### config.mk
export PLATFORM = asap7
export DESIGN_NAME = adder_accum_flat
export DESIGN_NICKNAME = d
export VERILOG_FILES = /design/src/rtl/adder_accum_pkg.sv /design/src/rtl/adder_accum_if.sv /design/src/rtl/acc_add_sat.sv /design/src/rtl/adder_accum.sv /design/src/flat_wrapper.sv
export SDC_FILE = /design/constraint.sdc
export NUM_CORES = 1
export LEC_CHECK = 0
export ABC_CLOCK_PERIOD_IN_PS = 670
export BUFFER_PORTS_ARGS = -buffer_cell BUFx3_ASAP7_75t_R
export CAP_MARGIN = 20
export CORE_UTILIZATION = 28
export CORNER = BC
export CTS_CLUSTER_SIZE = 24
export DETAILED_ROUTE_END_ITERATION = 8
export GPL_TIMING_DRIVEN = 0
export MAX_ROUTING_LAYER = M5
export REMOVE_ABC_BUFFERS = 1
export SLEW_MARGIN = 20
export SYNTH_ARGS = -nofsm -noshare
export SYNTH_HDL_FRONTEND = slang
export SYNTH_HIERARCHICAL = 1
export SYNTH_MINIMUM_KEEP_SIZE = 0
export SYNTH_SLANG_ARGS = --single-unit
### constraint.sdc
# times in ps, capacitances in fF
create_clock -name clk -period 670 [get_ports clk]
set_input_delay 0 -clock clk [delete_from_list [all_inputs] [get_ports clk]]
set_output_delay 0 -clock clk [all_outputs]
set_load 5 [all_outputs]
### src/rtl/adder_accum_pkg.sv
// Shared types and helpers for the adder_accum frame accumulator.
package adder_accum_pkg;

  localparam int SAMPLE_W = 17;

  typedef enum logic {
    ACCUM = 1'b0,
    DONE  = 1'b1
  } state_t;

  // Beat counter only needs to hold 0..count-1.
  function automatic int cnt_width(input int count);
    return (count <= 2) ? 1 : $clog2(count);
  endfunction

endpackage

### src/rtl/adder_accum_if.sv
// Valid/ready bus between the adder stage, the accumulator and its consumer.
interface adder_accum_if #(
  parameter int ACC_W = 20
);

  logic             in_valid;
  logic             in_ready;
  logic [15:0]      sum_in;
  logic             cout_in;
  logic             out_valid;
  logic             out_ready;
  logic [ACC_W-1:0] acc_out;
  logic             ovf_out;

  modport master (
    output in_valid, sum_in, cout_in, out_ready,
    input  in_ready, out_valid, acc_out, ovf_out
  );

  modport slave (
    input  in_valid, sum_in, cout_in, out_ready,
    output in_ready, out_valid, acc_out, ovf_out
  );

endinterface

### src/rtl/acc_add_sat.sv
// ACC_W-bit accumulate step with carry-out detection.
// Define ADDER_ACCUM_SATURATE_EN to clamp at 2^ACC_W-1 instead of wrapping.
module acc_add_sat
  import adder_accum_pkg::*;
#(
  parameter int ACC_W = 20
) (
  input  logic [ACC_W-1:0]    acc,
  input  logic [SAMPLE_W-1:0] sample,
  output logic [ACC_W-1:0]    sum,
  output logic                carry
);

  logic [ACC_W:0] wide;

  // One extra bit catches the carry beyond ACC_W.
  assign wide  = {1'b0, acc} + (ACC_W + 1)'(sample);
  assign carry = wide[ACC_W];

`ifdef ADDER_ACCUM_SATURATE_EN
  // Once clamped, any further non-zero sample carries again and re-clamps.
  assign sum = carry ? '1 : wide[ACC_W-1:0];
`else
  assign sum = wide[ACC_W-1:0];
`endif

endmodule

### src/rtl/adder_accum.sv
// Sums COUNT 17-bit adder results per frame and presents the total on a valid/ready output.
// Optional clamp on overflow via ADDER_ACCUM_SATURATE_EN (see acc_add_sat).
module adder_accum
  import adder_accum_pkg::*;
#(
  parameter int COUNT = 4,
  parameter int ACC_W = 20
) (
  input  logic          clk,
  input  logic          rst,
  input  logic          clear,
  adder_accum_if.slave  bus
);

  localparam int               CNT_W = cnt_width(COUNT);
  localparam logic [CNT_W-1:0] LAST  = CNT_W'(COUNT - 1);

  state_t              state;
  logic [ACC_W-1:0]    acc;
  logic [ACC_W-1:0]    acc_next;
  logic [CNT_W-1:0]    cnt;
  logic                ovf;
  logic                carry;
  logic [SAMPLE_W-1:0] sample;

  assign sample = {bus.cout_in, bus.sum_in};

  acc_add_sat #(
    .ACC_W (ACC_W)
  ) u_add (
    .acc    (acc),
    .sample (sample),
    .sum    (acc_next),
    .carry  (carry)
  );

  assign bus.in_ready  = (state == ACCUM) && !clear;
  assign bus.out_valid = (state == DONE);
  assign bus.acc_out   = acc;
  assign bus.ovf_out   = ovf;

  // NOTE: sequential state uses non-blocking assignments so every register
  // in this block updates from pre-edge values regardless of statement order.
  always_ff @(posedge clk or posedge rst) begin
    if (rst) begin
      state <= ACCUM;
      acc   <= '0;
      cnt   <= '0;
      ovf   <= 1'b0;
    end else if (clear) begin
      // Abort wins over any beat or result handshake in the same cycle.
      state <= ACCUM;
      acc   <= '0;
      cnt   <= '0;
      ovf   <= 1'b0;
    end else begin
      unique case (state)
        ACCUM: begin
          if (bus.in_valid) begin
            acc <= acc_next;
            ovf <= ovf | carry;
            if (cnt == LAST) begin
              cnt   <= '0;
              state <= DONE;
            end else begin
              cnt <= cnt + 1'b1;
            end
          end
        end
        DONE: begin
          if (bus.out_ready) begin
            state <= ACCUM;
            acc   <= '0;
            cnt   <= '0;
            ovf   <= 1'b0;
          end
        end
        default: state <= ACCUM;
      endcase
    end
  end

endmodule

### src/flat_wrapper.sv
// flat-port wrapper written by rule: the top's interface ports become plain ports
module adder_accum_flat import adder_accum_pkg::*;
#(
  parameter int COUNT = 4,
  parameter int ACC_W = 20
)
  (clk, rst, clear, bus_in_valid, bus_sum_in, bus_cout_in, bus_out_ready, bus_in_ready, bus_out_valid, bus_acc_out, bus_ovf_out);
  adder_accum_if #(.ACC_W(ACC_W)) bus_i ();
  input  logic clk;
  input  logic rst;
  input  logic clear;
  input wire logic [$bits(bus_i.in_valid)-1:0] bus_in_valid;
  input wire logic [$bits(bus_i.sum_in)-1:0] bus_sum_in;
  input wire logic [$bits(bus_i.cout_in)-1:0] bus_cout_in;
  input wire logic [$bits(bus_i.out_ready)-1:0] bus_out_ready;
  output wire logic [$bits(bus_i.in_ready)-1:0] bus_in_ready;
  output wire logic [$bits(bus_i.out_valid)-1:0] bus_out_valid;
  output wire logic [$bits(bus_i.acc_out)-1:0] bus_acc_out;
  output wire logic [$bits(bus_i.ovf_out)-1:0] bus_ovf_out;
  assign bus_i.in_valid = bus_in_valid;
  assign bus_i.sum_in = bus_sum_in;
  assign bus_i.cout_in = bus_cout_in;
  assign bus_i.out_ready = bus_out_ready;
  assign bus_in_ready = bus_i.in_ready;
  assign bus_out_valid = bus_i.out_valid;
  assign bus_acc_out = bus_i.acc_out;
  assign bus_ovf_out = bus_i.ovf_out;
  adder_accum #(.COUNT(COUNT), .ACC_W(ACC_W)) u_core (.clk(clk), .rst(rst), .clear(clear), .bus(bus_i));
endmodule
-- Word-level counts from Yosys, hierarchy flattened
Index checks and enable logic that the tools add are counted.
- output and inout port bits: 23
- flip-flop bits (word level): 24
- input bits: 22
- eq/ne operators: 3
- reductions and logical operators: 3
- $add $sub $neg: 2
- bitwise gates (word level): 2
- muxes and demuxes: 18
- operator list (kind ; number):
    two-way mux 20 bit ; 3
    one-hot mux 20 bit (2 select lines) ; 1
    adder 20 x 17 -> 21 bit ; 1
    two-way mux 2 bit ; 4
    two-way mux 1 bit ; 7
    inequality test 3 bit, second input constant ; 2
    one-hot mux 1 bit (2 select lines) ; 2
    one-hot mux 2 bit (2 select lines) ; 1
    adder 2 x 1 -> 2 bit, second input constant ; 1
    equality test 2 bit, second input constant ; 1
    AND reduction 2 bit ; 1
    logical AND 1 bit ; 1
    logical NOT 1 bit ; 1
    NOT 1 bit ; 1
    OR 1 bit ; 1

-- Longest topological paths before layout
Gate-level depths: netlist of run 1.
- depth after elaboration: 5
- mapped depth: 12
- mapped depth without buffers: 12

-- Cells and area by module
Netlist of run 1, hierarchy kept.
- by module, submodules not included (module ; area an instance (um2) ; times used ; cells each ; sequential area each (um2)):
    adder_accum ; 18.181 ; 1 ; 125 ; 9.098
    acc_add_sat ; 15.863 ; 1 ; 137 ; 0.000

-- Least setup slack after synthesis of run 1
OpenSTA, ideal clock, no wires.
- path type: flip-flop to flip-flop
- start: register u_core.acc[0], in the netlist u_core/bus.acc_out[0]
- end: register u_core.acc[18], in the netlist u_core/bus.acc_out[18]
- setup slack: 388.4 ps
- required time: 655.4 ps
- arrival time: 267.0 ps
- cell stages (with the launch flop): 13
- setup time: 14.6 ps
- path through: DFFASRHQNx1 > INVx1 > AND2x2 > FAx1 > INVx1 > MAJx2 > OA211x2 > OA21x2 > OR3x1 > AOI22x1 > XNOR2x2 > AO32x1 > AND2x2
- word-level cells in the longest chain between the ends: 4
- RTL lines (what ; RTL line ; RTL):
    from (decl) ; adder_accum.sv:19 ; logic [ACC_W-1:0] acc;
    from (signal assigned) ; adder_accum.sv:60 ; acc <= acc_next;
    adder 20 x 17 -> 21 bit ; acc_add_sat.sv:17 ; assign wide = {1'b0, acc} + (ACC_W + 1)'(sample);
    named net u_core.acc_next[18] ; adder_accum.sv:20 ; logic [ACC_W-1:0] acc_next;
    two-way mux 20 bit ; adder_accum.sv:59 ; if (bus.in_valid) begin
    one-hot mux 20 bit (2 select lines) ; adder_accum.sv:57 ; unique case (state)
    two-way mux 20 bit ; adder_accum.sv:50 ; end else if (clear) begin
The timed path passes the listed nets, and every way through them passes these cells. The select of a mux whose other input is x is not followed.
A chain may end at the register's enable or synchronous reset.

-- Worst setup path in the final report of run 1
Same ends and word-level chain as after synthesis.

==> metrics, run 1 <==
die area=about 170 um^2; row cnt=40; Post-synth top cells=AND2x2, INVx1, XOR2x2, DFFASRHQNx1, AO32x1; diodes inserted=0; critical path startpoint=u_core/bus.acc_out[0]; register area share after synthesis=between 20% and 30%; WL M4=approximately 33 um; Main synth FF type=DFFASRHQNx1; Compound-Gate Fraction of Synth Area=about a fifth; share of synthesized registers carrying an async set or reset=100.0%; Area contributors post-synth=DFFASRHQNx1, XOR2x2, AND2x2; Tmin final=approximately 280 ps; vias=2540; adder-cell area share of the yosys netlist=under 10%; CP max FO=5; Gate Count Post-Synth=262; cts bufs inserted=3; Placement Cell Area=40.42 um^2; Die Y=around 13 um; Via density=just over 6; XOR/XNOR Fraction of Synth Area=15.63%; drt pass-1 iters=4; Layout area overhead=21.76%; GR Overflow Total=0; Max Slew Vio Count=0; Starting Density=28.76%; first-pass GRT wire length=about 1.1 mm; post-synth cell types=38; register area=9.098 um^2; main combinational cell family by area after synthesis=simple AND/OR/NAND/NOR gates; status=finished clean; period utilisation layout=about 42%; Power, Total=between 200 and 250 uW; HP Class=input port to flop; Ys Warns=34; HPWL after detailed placement=about 520 um; vias in the first global route=around 2500; ANT nets after route=0; Worst Setup Path Type=flop to flop; Post-Synthesis Cell Area=between 30 and 40 um^2; pwr dens=just over 5000 nW/um^2; M2 WL=about 270 um; placed insts=400; area occupied by multi-input gates=~23 um^2; Hold Startpoint=bus_sum_in[0]; Peak supply drop=between 1 and 1.5 mV; leakage dissipation=about 0.027 uW; gr usage total=6.824%; Slew HR=roughly half; Wirelength per Cell=about 1.7 um; Worst Setup End Kind=flop; final RePlAce weighted congestion=0.5599; largest net degree at the start of global routing=29; clock buffer depth=2; Post-Synthesis Mean Instance Area=~0.13 um^2; number of max-cap violations=0; Skew-Pair Late Insertion Delay=between 40 and 50 ps; Post-layout nets=357; routed wl M3=365 um; Post-CTS Setup Bufs=0; critical path startpoint category=flop; fmax=3544 MHz; non-filler cells, final=between 400 and 500; WP data required=699 ps; DRC Markers=0; CTS tree=built; FILL cells=a little over 600; top-count cell post-synth=AND2x2; setup violators final=0; clock tree root buffer cell=BUFx4; post-synthesis register bit count=24; DRT iter0 DRCs=46; Worst Clk Skew=2.532 ps; port bufs=44; Reg-to-Reg Start=u_core/bus.acc_out[0]; RSZ-0062 raised after global routing=false; clock slew at reported path FFs=21 ps; WL final=between 700 and 800 um; die width=13.03 um; Worst EP arrival=between 300 and 400 ps; Synth area leader=DFFASRHQNx1; setup tns final=0 ps; post-synthesis simple-gate area fraction=roughly 25%; Final Hold Fails=0; clock sink total=24; cell area after layout=between 40 and 50 um^2; share of cells above drive strength 1=between 50% and 60%; post_cts resized=0; H-tree depth=1; total core area=roughly 120 um^2; worst hold slack=1.334 ps; IO Pins=45; Worst Tran Pin Value=around 160 ps; post-synth top area share=26.72%
[worst max-delay path, stage by stage, from the launching register on]
cell	delay (ps)
DFFASRHQNx1	42
INVx1	15
AND2x2	20
FAx1	21
INVx1	11
MAJx2	22
OA211x2	25
OA21x2	18
OR3x1	24
AOI22x1	14
XNOR2x2	23
AO32x1	17
AND2x2	15
[sequential cells by signal, indices dropped and copies added (netlist names)]
register,flops
u_core/bus.acc_out,20
u_core/cnt,2
u_core/bus.out_valid,1
u_core/bus.ovf_out,1
[path summary, 6_finish.rpt]
| path | endpoint | slack [ps] | cells after the start |
|---|---|---|---|
| setup reg to reg | u_core/bus.acc_out[18] | 388 | 12 |
| min in group asynchronous | u_core/bus.acc_out[17] | 7 | 3 |
| hold / removal | u_core/bus.acc_out[0] | 1 | 4 |
| max in group asynchronous | u_core/bus.acc_out[16] | 637 | 3 |
| setup / recovery | u_core/bus.acc_out[18] | 388 | 12 |
| hold reg to reg | u_core/cnt[1] | 55 | 2 |
[final cells by class]
class	count	area share [%]
sequential	24	21.95
clock buffer	3	0.7387
tap	80	5.628
inverter	35	3.764
clock inverter	1	0.1759
timing repair buffer	53	10.87
tie	24	2.533
multi-input combinational	193	54.34
[per-stage QoR]
step,worst slack [ps],util [%]
global route,378.3,35.01
detailed placement,391.1,34.14
floorplan,388.0,-
finish,387.8,35.01
CTS,386.6,35.01
global placement,391.1,34.14
[layout by cell type (no fill, tap or decap), types with 7 or more instances in the layout]
| master | n |
|---|---|
| NAND2x1 | 7 |
| OA21x2 | 12 |
| DFFASRHQNx1 | 24 |
| AO21x1 | 8 |
| TIEHIx1 | 24 |
| BUFx2 | 9 |
| AND2x4 | 9 |
| INVx1 | 34 |
| AND3x1 | 8 |
| XOR2x2 | 25 |
| MAJx2 | 15 |
| AND2x2 | 38 |
| OR3x1 | 10 |
| AO32x1 | 17 |
| BUFx3 | 44 |
[kinds of logic after synthesis]
family / Yosys count
simple gates: 89
compound gates: 55
buf+inv: 44
xor+xnor: 33
flops: 24
fa+ha+maj: 16
other cells: 1
[repair_timing]
| action | CTS | global route |
|---|---|---|
| hold buffers | 9 | 0 |
| hold endpoints to repair | 21 | 0 |
| endpoints found under the setup margin | 0 | 0 |
[power breakdown]
group	switching (uW)	total (uW)	internal, uW
logic	63.1	136	72.5
clock network	18.7	30.4	11.7
registers	2.50	45.7	43.2
[layer usage]
layer / vias to the layer above / track usage (%) / part of all wire, %
M1: 998 / - / -
M2: 1415 / 10.82 / 39
M3: 90 / 11.71 / 52
M4: 37 / 1.173 / 4.7
M5: 0 / 1.532 / 4.4
M6: 0 / - / 0
M7: - / - / 0
Note: power is estimated with default switching activity, not from simulation.
==> run 2, diff against run 1 <==
ABC_CLOCK_PERIOD_IN_PS = 270   (was 670)
clock period = 270 ps   (was 670 ps; I/O delays follow)
==> run 2 against run 1 <==
  * Cell area is 2.3% higher
  * Die area stayed put
  * Cell count is 2.2% higher
  * Non-clock buffer count is 9 higher
  * Sequential share of layout area is 0.49 points lower
  * Highest routed layer unchanged
==> metrics, run 2 (same netlist as run 1, synthesis figures left out) <==
number of max-cap violations=0; HPWL after detailed placement=524 um; WP data required=between 200 and 300 ps; WL M4=between 30 and 40 um; worst hold stages=5; HP Class=input port to flop; port bufs=44; DRC Markers=0; pwr dens=between 10000 and 15000 nW/um^2; Post-layout nets=roughly 370; cell breakdown of the critical path=INVx2 -> AND2x4 -> FAx1 -> INVx1 -> MAJx2 -> OA211x2 -> OA21x2 -> OR3x1 -> AOI22x1 -> XNOR2x2 -> AO32x1 -> AND2x2; gr usage total=under 10%; sw frac=about 40%; Max Slew Vio Count=0; die width=13.03 um; Reg power frac=about a fifth; Worst Clk Skew=2.700 ps; Hold Startpoint=bus_out_ready; ANT nets after route=0; Die Y=about 13 um; fmax=3741 MHz; die area=approximately 170 um^2; Layout area overhead=24.54%; GR Overflow Total=0; largest net degree at the start of global routing=29; leakage dissipation=roughly 0.028 uW; RR Endpoint=u_core/bus.acc_out[18]; Starting Density=about 29%; r2r worst-path depth=12; status=finished clean; non-filler cells, final=between 400 and 500; WL final=approximately 710 um; Worst Tran Pin Value=~160 ps; critical path startpoint category=flop; period utilisation layout=roughly 99%; Worst Hold Path EP=u_core/bus.ovf_out; share of cells above drive strength 1=56.14%; Peak supply drop=about 3.1 mV; vias=about 2600; clock slew at reported path FFs=between 20 and 25 ps; diodes inserted=0; most common cell after layout, fill and taps aside=BUFx3; setup violators final=0; CTS tree=built; IO Pins=45; Worst EP arrival=296 ps; combinational cell fraction of total power=64.8%; Wirelength per Cell=between 1.5 and 2 um; CP max FO=3; CP peak stage delay=between 40 and 50 ps; Worst Setup End Kind=flop; NetSw=about 210 uW; routed wl M3=approximately 370 um; clock sink total=24; Skew-Pair Late Insertion Delay=41 ps; top routing layer in use=M5; Via density=between 6 and 7; Largest register FFs=20; most frequent cells in the layout=BUFx3, AND2x2, INVx1; cts bufs inserted=3; slowest CP cell=DFFASRHQNx1; M2 WL=~270 um; first-pass GRT wire length=approximately 1.1 mm; total core area=about 120 um^2; final RePlAce weighted congestion=roughly 0.56; reg2reg setup slack=approximately 2.7 ps; Pint=325.6 uW; vias in the first global route=between 2000 and 3000; worst path buffer plus inverter count=2; clock buffer depth=2; DRT iter0 DRCs=40; placed insts=400; drt pass-1 iters=4; Slew HR=between 40% and 50%; Reg-to-Reg Start=u_core/bus.acc_out[0]; RSZ-0062 raised after global routing=true; Power, Total=roughly 540 uW; Clk pwr share=approximately 14%; clock tree root buffer cell=BUFx4; critical path's top delay family=compound AO/OA/AOI/OAI gates; H-tree depth=1; Final Hold Fails=0; Worst Setup Path Type=flop to flop; Tmin final=approximately 270 ps; row cnt=40
==> run 2: cell count changes in the layout (fill, tap and decap cells not counted) <==
| cell | previous run | this run |
|---|---|---|
| AND2x2 | 38 | 37 |
| AND2x4 | 9 | 10 |
| INVx2 | 0 | 6 |
| INVx1 | 34 | 28 |
| BUFx3 | 44 | 54 |
| BUFx2 | 9 | 8 |
==> run 2: area by class of cell <==
cell class | count | area, um^2
Sequential cell | 24 | 9.098
Tap cell | 80 | 2.333
Inverter | 35 | 1.648
Fill cell | 606 | 75.99
Tie cell | 24 | 1.050
Multi-Input combinational cell | 193 | 22.58
Timing Repair Buffer | 62 | 5.307
Clock inverter | 1 | 0.07290
Clock buffer | 3 | 0.3062
==> run 2: through the flow <==
| step | utilization [%] | TNS [ps] | cell area [um^2] | hold WS, ps | setup WS, ps |
|---|---|---|---|---|---|
| 4_1_cts | 35.43 | -0.9018 | 41.95 | 0.3375 | -0.9018 |
| 3_5_place_dp | 34.14 | -13.45 | 40.42 | 11.29 | -8.889 |
| 3_3_place_gp | 34.14 | -13.94 | 40.42 | 10.74 | -8.876 |
| 2_1_floorplan | - | -21.65 | 34.23 | -5.971 | -11.97 |
| 6_report | 35.81 | 0 | 42.40 | 0.5188 | 2.658 |
| 5_1_grt | 35.81 | -10.35 | 42.40 | 1.226 | -3.417 |
==> run 2: power groups by stage <==
stage	Clock [uW]	Sequential [uW]	Combinational (uW)
floorplan	0	116	279
global placement	0	116	333
detailed placement	0	116	334
CTS	77.4	114	344
global route	80.9	115	363
finish	75.8	114	349
==> run 2: worst reg2reg max path, stage delays in order (launching register included) <==
cell,delay (ps)
DFFASRHQNx1,45
INVx2,8
AND2x4,14
FAx1,18
INVx1,9
MAJx2,21
OA211x2,25
OA21x2,19
OR3x1,26
AOI22x1,14
XNOR2x2,23
AO32x1,17
AND2x2,15
==> run 2: how the worst max path moves through the flow <==
stage / start / end / cells past startpoint
floorplan: u_core/bus.acc_out[0] / u_core/bus.acc_out[18] / 12
global placement: u_core/bus.acc_out[0] / u_core/bus.acc_out[18] / 12
detailed placement: u_core/bus.acc_out[0] / u_core/bus.acc_out[18] / 12
CTS: u_core/bus.acc_out[4] / u_core/bus.ovf_out / 11
global route: u_core/bus.acc_out[0] / u_core/bus.acc_out[13] / 12
finish: u_core/bus.acc_out[0] / u_core/bus.acc_out[18] / 12
==> run 2: timing repair <==
item | CTS | global route
resized for setup | 6 | 1
endpoints found under the hold margin | 21 | 0
pin swaps | 7 | 5
endpoints found under the setup margin | 5 | 3
setup buffers | 5 | 5
hold buffers | 8 | 0
==> run 2: per-layer routing <==
| metal | vias up | track usage [%] |
|---|---|---|
| M7 | - | - |
| M6 | 0 | - |
| M5 | 0 | 1.532 |
| M4 | 37 | 1.125 |
| M3 | 118 | 11.91 |
| M2 | 1438 | 10.75 |
| M1 | 1016 | - |
==> run 3, diff against run 2 <==
CELL_PAD_IN_SITES_DETAIL_PLACEMENT = 2   (was default)
CELL_PAD_IN_SITES_GLOBAL_PLACEMENT = 2   (was default)
CTS_BUF_LIST = BUFx4_ASAP7_75t_R BUFx8_ASAP7_75t_R   (was default)
PLACE_DENSITY_LB_ADDON = 0.1   (was default)
==> run 3 against run 2 <==
  * Fmax is 0.50% higher
  * Wire length rose by 16%
  * Worst hold slack better by 2.7 ps
  * Largest power group unchanged
==> metrics, run 3 (same netlist as run 1, synthesis figures left out) <==
Worst Hold Path EP=u_core/bus.acc_out[4]; DRT iter0 DRCs=between 50 and 60; Wirelength per Cell=1.969 um; diodes inserted=0; non-filler cells, final=approximately 420; WP data required=301 ps; Largest register FFs=20; WL M4=37 um; FILL cells=just under 800; cts bufs inserted=3; HP Class=input port to flop; clock slew at reported path FFs=23 ps; final RePlAce weighted congestion=0.5234; Reg-to-Reg Start=u_core/bus.acc_out[0]; critical path startpoint category=flop; Layout area overhead=24.46%; placed insts=400; Slew HR=between 40% and 50%; row cnt=40; most common cell after layout, fill and taps aside=BUFx3; dpl ws=-10.54 ps; share of cells above drive strength 1=between 50% and 60%; die area=between 150 and 200 um^2; clock buffer depth=2; WL final=about 830 um; reg2reg setup slack=between 3 and 4 ps; register area=slightly above 9 um^2; vias in the first global route=2597; largest net degree at the start of global routing=29; ANT nets after route=0; RSZ-0062 raised after global routing=true; routed wl M3=between 400 and 500 um; Worst EP arrival=roughly 300 ps; Worst Setup End Kind=flop; final core occ=a little over a third; setup violators final=0; H-tree depth=1; drt pass-1 iters=3; clock tree root buffer cell=BUFx4; Worst Clk Skew=between 2 and 2.5 ps; first-pass GRT wire length=1.311 mm; clock sink total=24; gr usage total=under 10%; GR Overflow Total=0; leakage dissipation=between 0.02 and 0.03 uW; Final Hold Fails=0; DRC Markers=0; most frequent cells in the layout=BUFx3, AND2x2, INVx1; Die Y=13.03 um; area occupied by multi-input gates=~23 um^2; r2r worst-path depth=12; CTS tree=built; Skew-Pair Late Insertion Delay=around 42 ps; worst setup margin=just under 4 ps; IO Pins=45; Via density=a little over 6; port bufs=44; total core area=118.4 um^2; vias=between 2000 and 3000; Starting Density=between 20% and 30%; Worst Setup Path Type=flop to flop; pwr dens=12810 nW/um^2; M2 WL=approximately 360 um; period utilisation layout=a little over nine tenths; RR Endpoint=u_core/bus.acc_out[13]; worst hold stages=5; fmax=between 3000 and 4000 MHz; Post-layout nets=366; Peak supply drop=between 3 and 4 mV; die width=~13 um; Worst Tran Pin Value=approximately 160 ps; Tmin final=266.0 ps; Max Slew Vio Count=0; HPWL after detailed placement=between 500 and 600 um; Hold Startpoint=clear; CP max FO=4; status=finished clean; number of max-cap violations=0
==> run 3: worst max-delay path: stages (launching register included) <==
cell	delay [ps]
DFFASRHQNx1	45
INVx2	8
BUFx3	15
OA211x2	28
AO211x2	19
AO221x1	26
AOI21x1	17
OAI21x1	13
BUFx3	17
AOI21x1	9
XNOR2x2	21
AO32x1	19
AND2x4	15
==> run 3: how the worst max path moves through the flow <==
stage                     startpoint                      to  cells after the start
6_report       u_core/bus.acc_out[0]  u_core/bus.acc_out[13]                     12
5_1_grt        u_core/bus.acc_out[0]  u_core/bus.acc_out[13]                     12
4_1_cts        u_core/bus.acc_out[0]  u_core/bus.acc_out[18]                     12
3_5_place_dp   u_core/bus.acc_out[0]  u_core/bus.acc_out[18]                     12
3_3_place_gp   u_core/bus.acc_out[0]  u_core/bus.acc_out[18]                     12
2_1_floorplan  u_core/bus.acc_out[0]  u_core/bus.acc_out[18]                     12
==> run 3: cell type report <==
type / instances / area share (%)
Multi-Input combinational cell: 193 / 53.30
Tie cell: 24 / 2.478
Clock buffer: 3 / 0.7226
Timing Repair Buffer: 62 / 12.46
Tap cell: 80 / 5.506
Inverter: 35 / 3.889
Clock inverter: 1 / 0.1721
Sequential cell: 24 / 21.47
==> run 3: report_power, final <==
part / leakage, uW / switching, uW / internal (uW)
Clock: 0.000277 / 50.2 / 29.1
Sequential: 0.00252 / 7.26 / 107
Combinational: 0.0253 / 161 / 188
==> run 3: through the flow <==
stage          hold slack (ps)  cell area (um^2)  power, uW  setup TNS (ps)
2_1_floorplan           -5.971             34.23      395.2          -21.65
3_3_place_gp             10.72             40.42      454.0          -18.54
3_5_place_dp             10.75             40.42      454.5          -18.30
4_1_cts                 0.3820             42.09      542.9         -0.6235
5_1_grt                  3.972             42.37      566.0          -14.97
6_report                 3.231             42.37      542.6               0
==> run 3: repair_timing <==
action | 4_1_cts | 5_1_grt
gates resized for setup | 6 | 1
endpoints found under the hold margin | 20 | 0
setup buffers | 5 | 3
endpoints found under the setup margin | 5 | 5
hold buffers | 10 | 0
pin swaps | 8 | 7
==> run 3: routing by layer <==
metal,global-route usage (%),up-vias,part of all wire [%]
M7,-,-,0
M6,-,0,0
M5,1.681,0,2.9
M4,1.723,28,4.5
M3,12.82,81,49
M2,14.14,1458,43
M1,-,1016,-
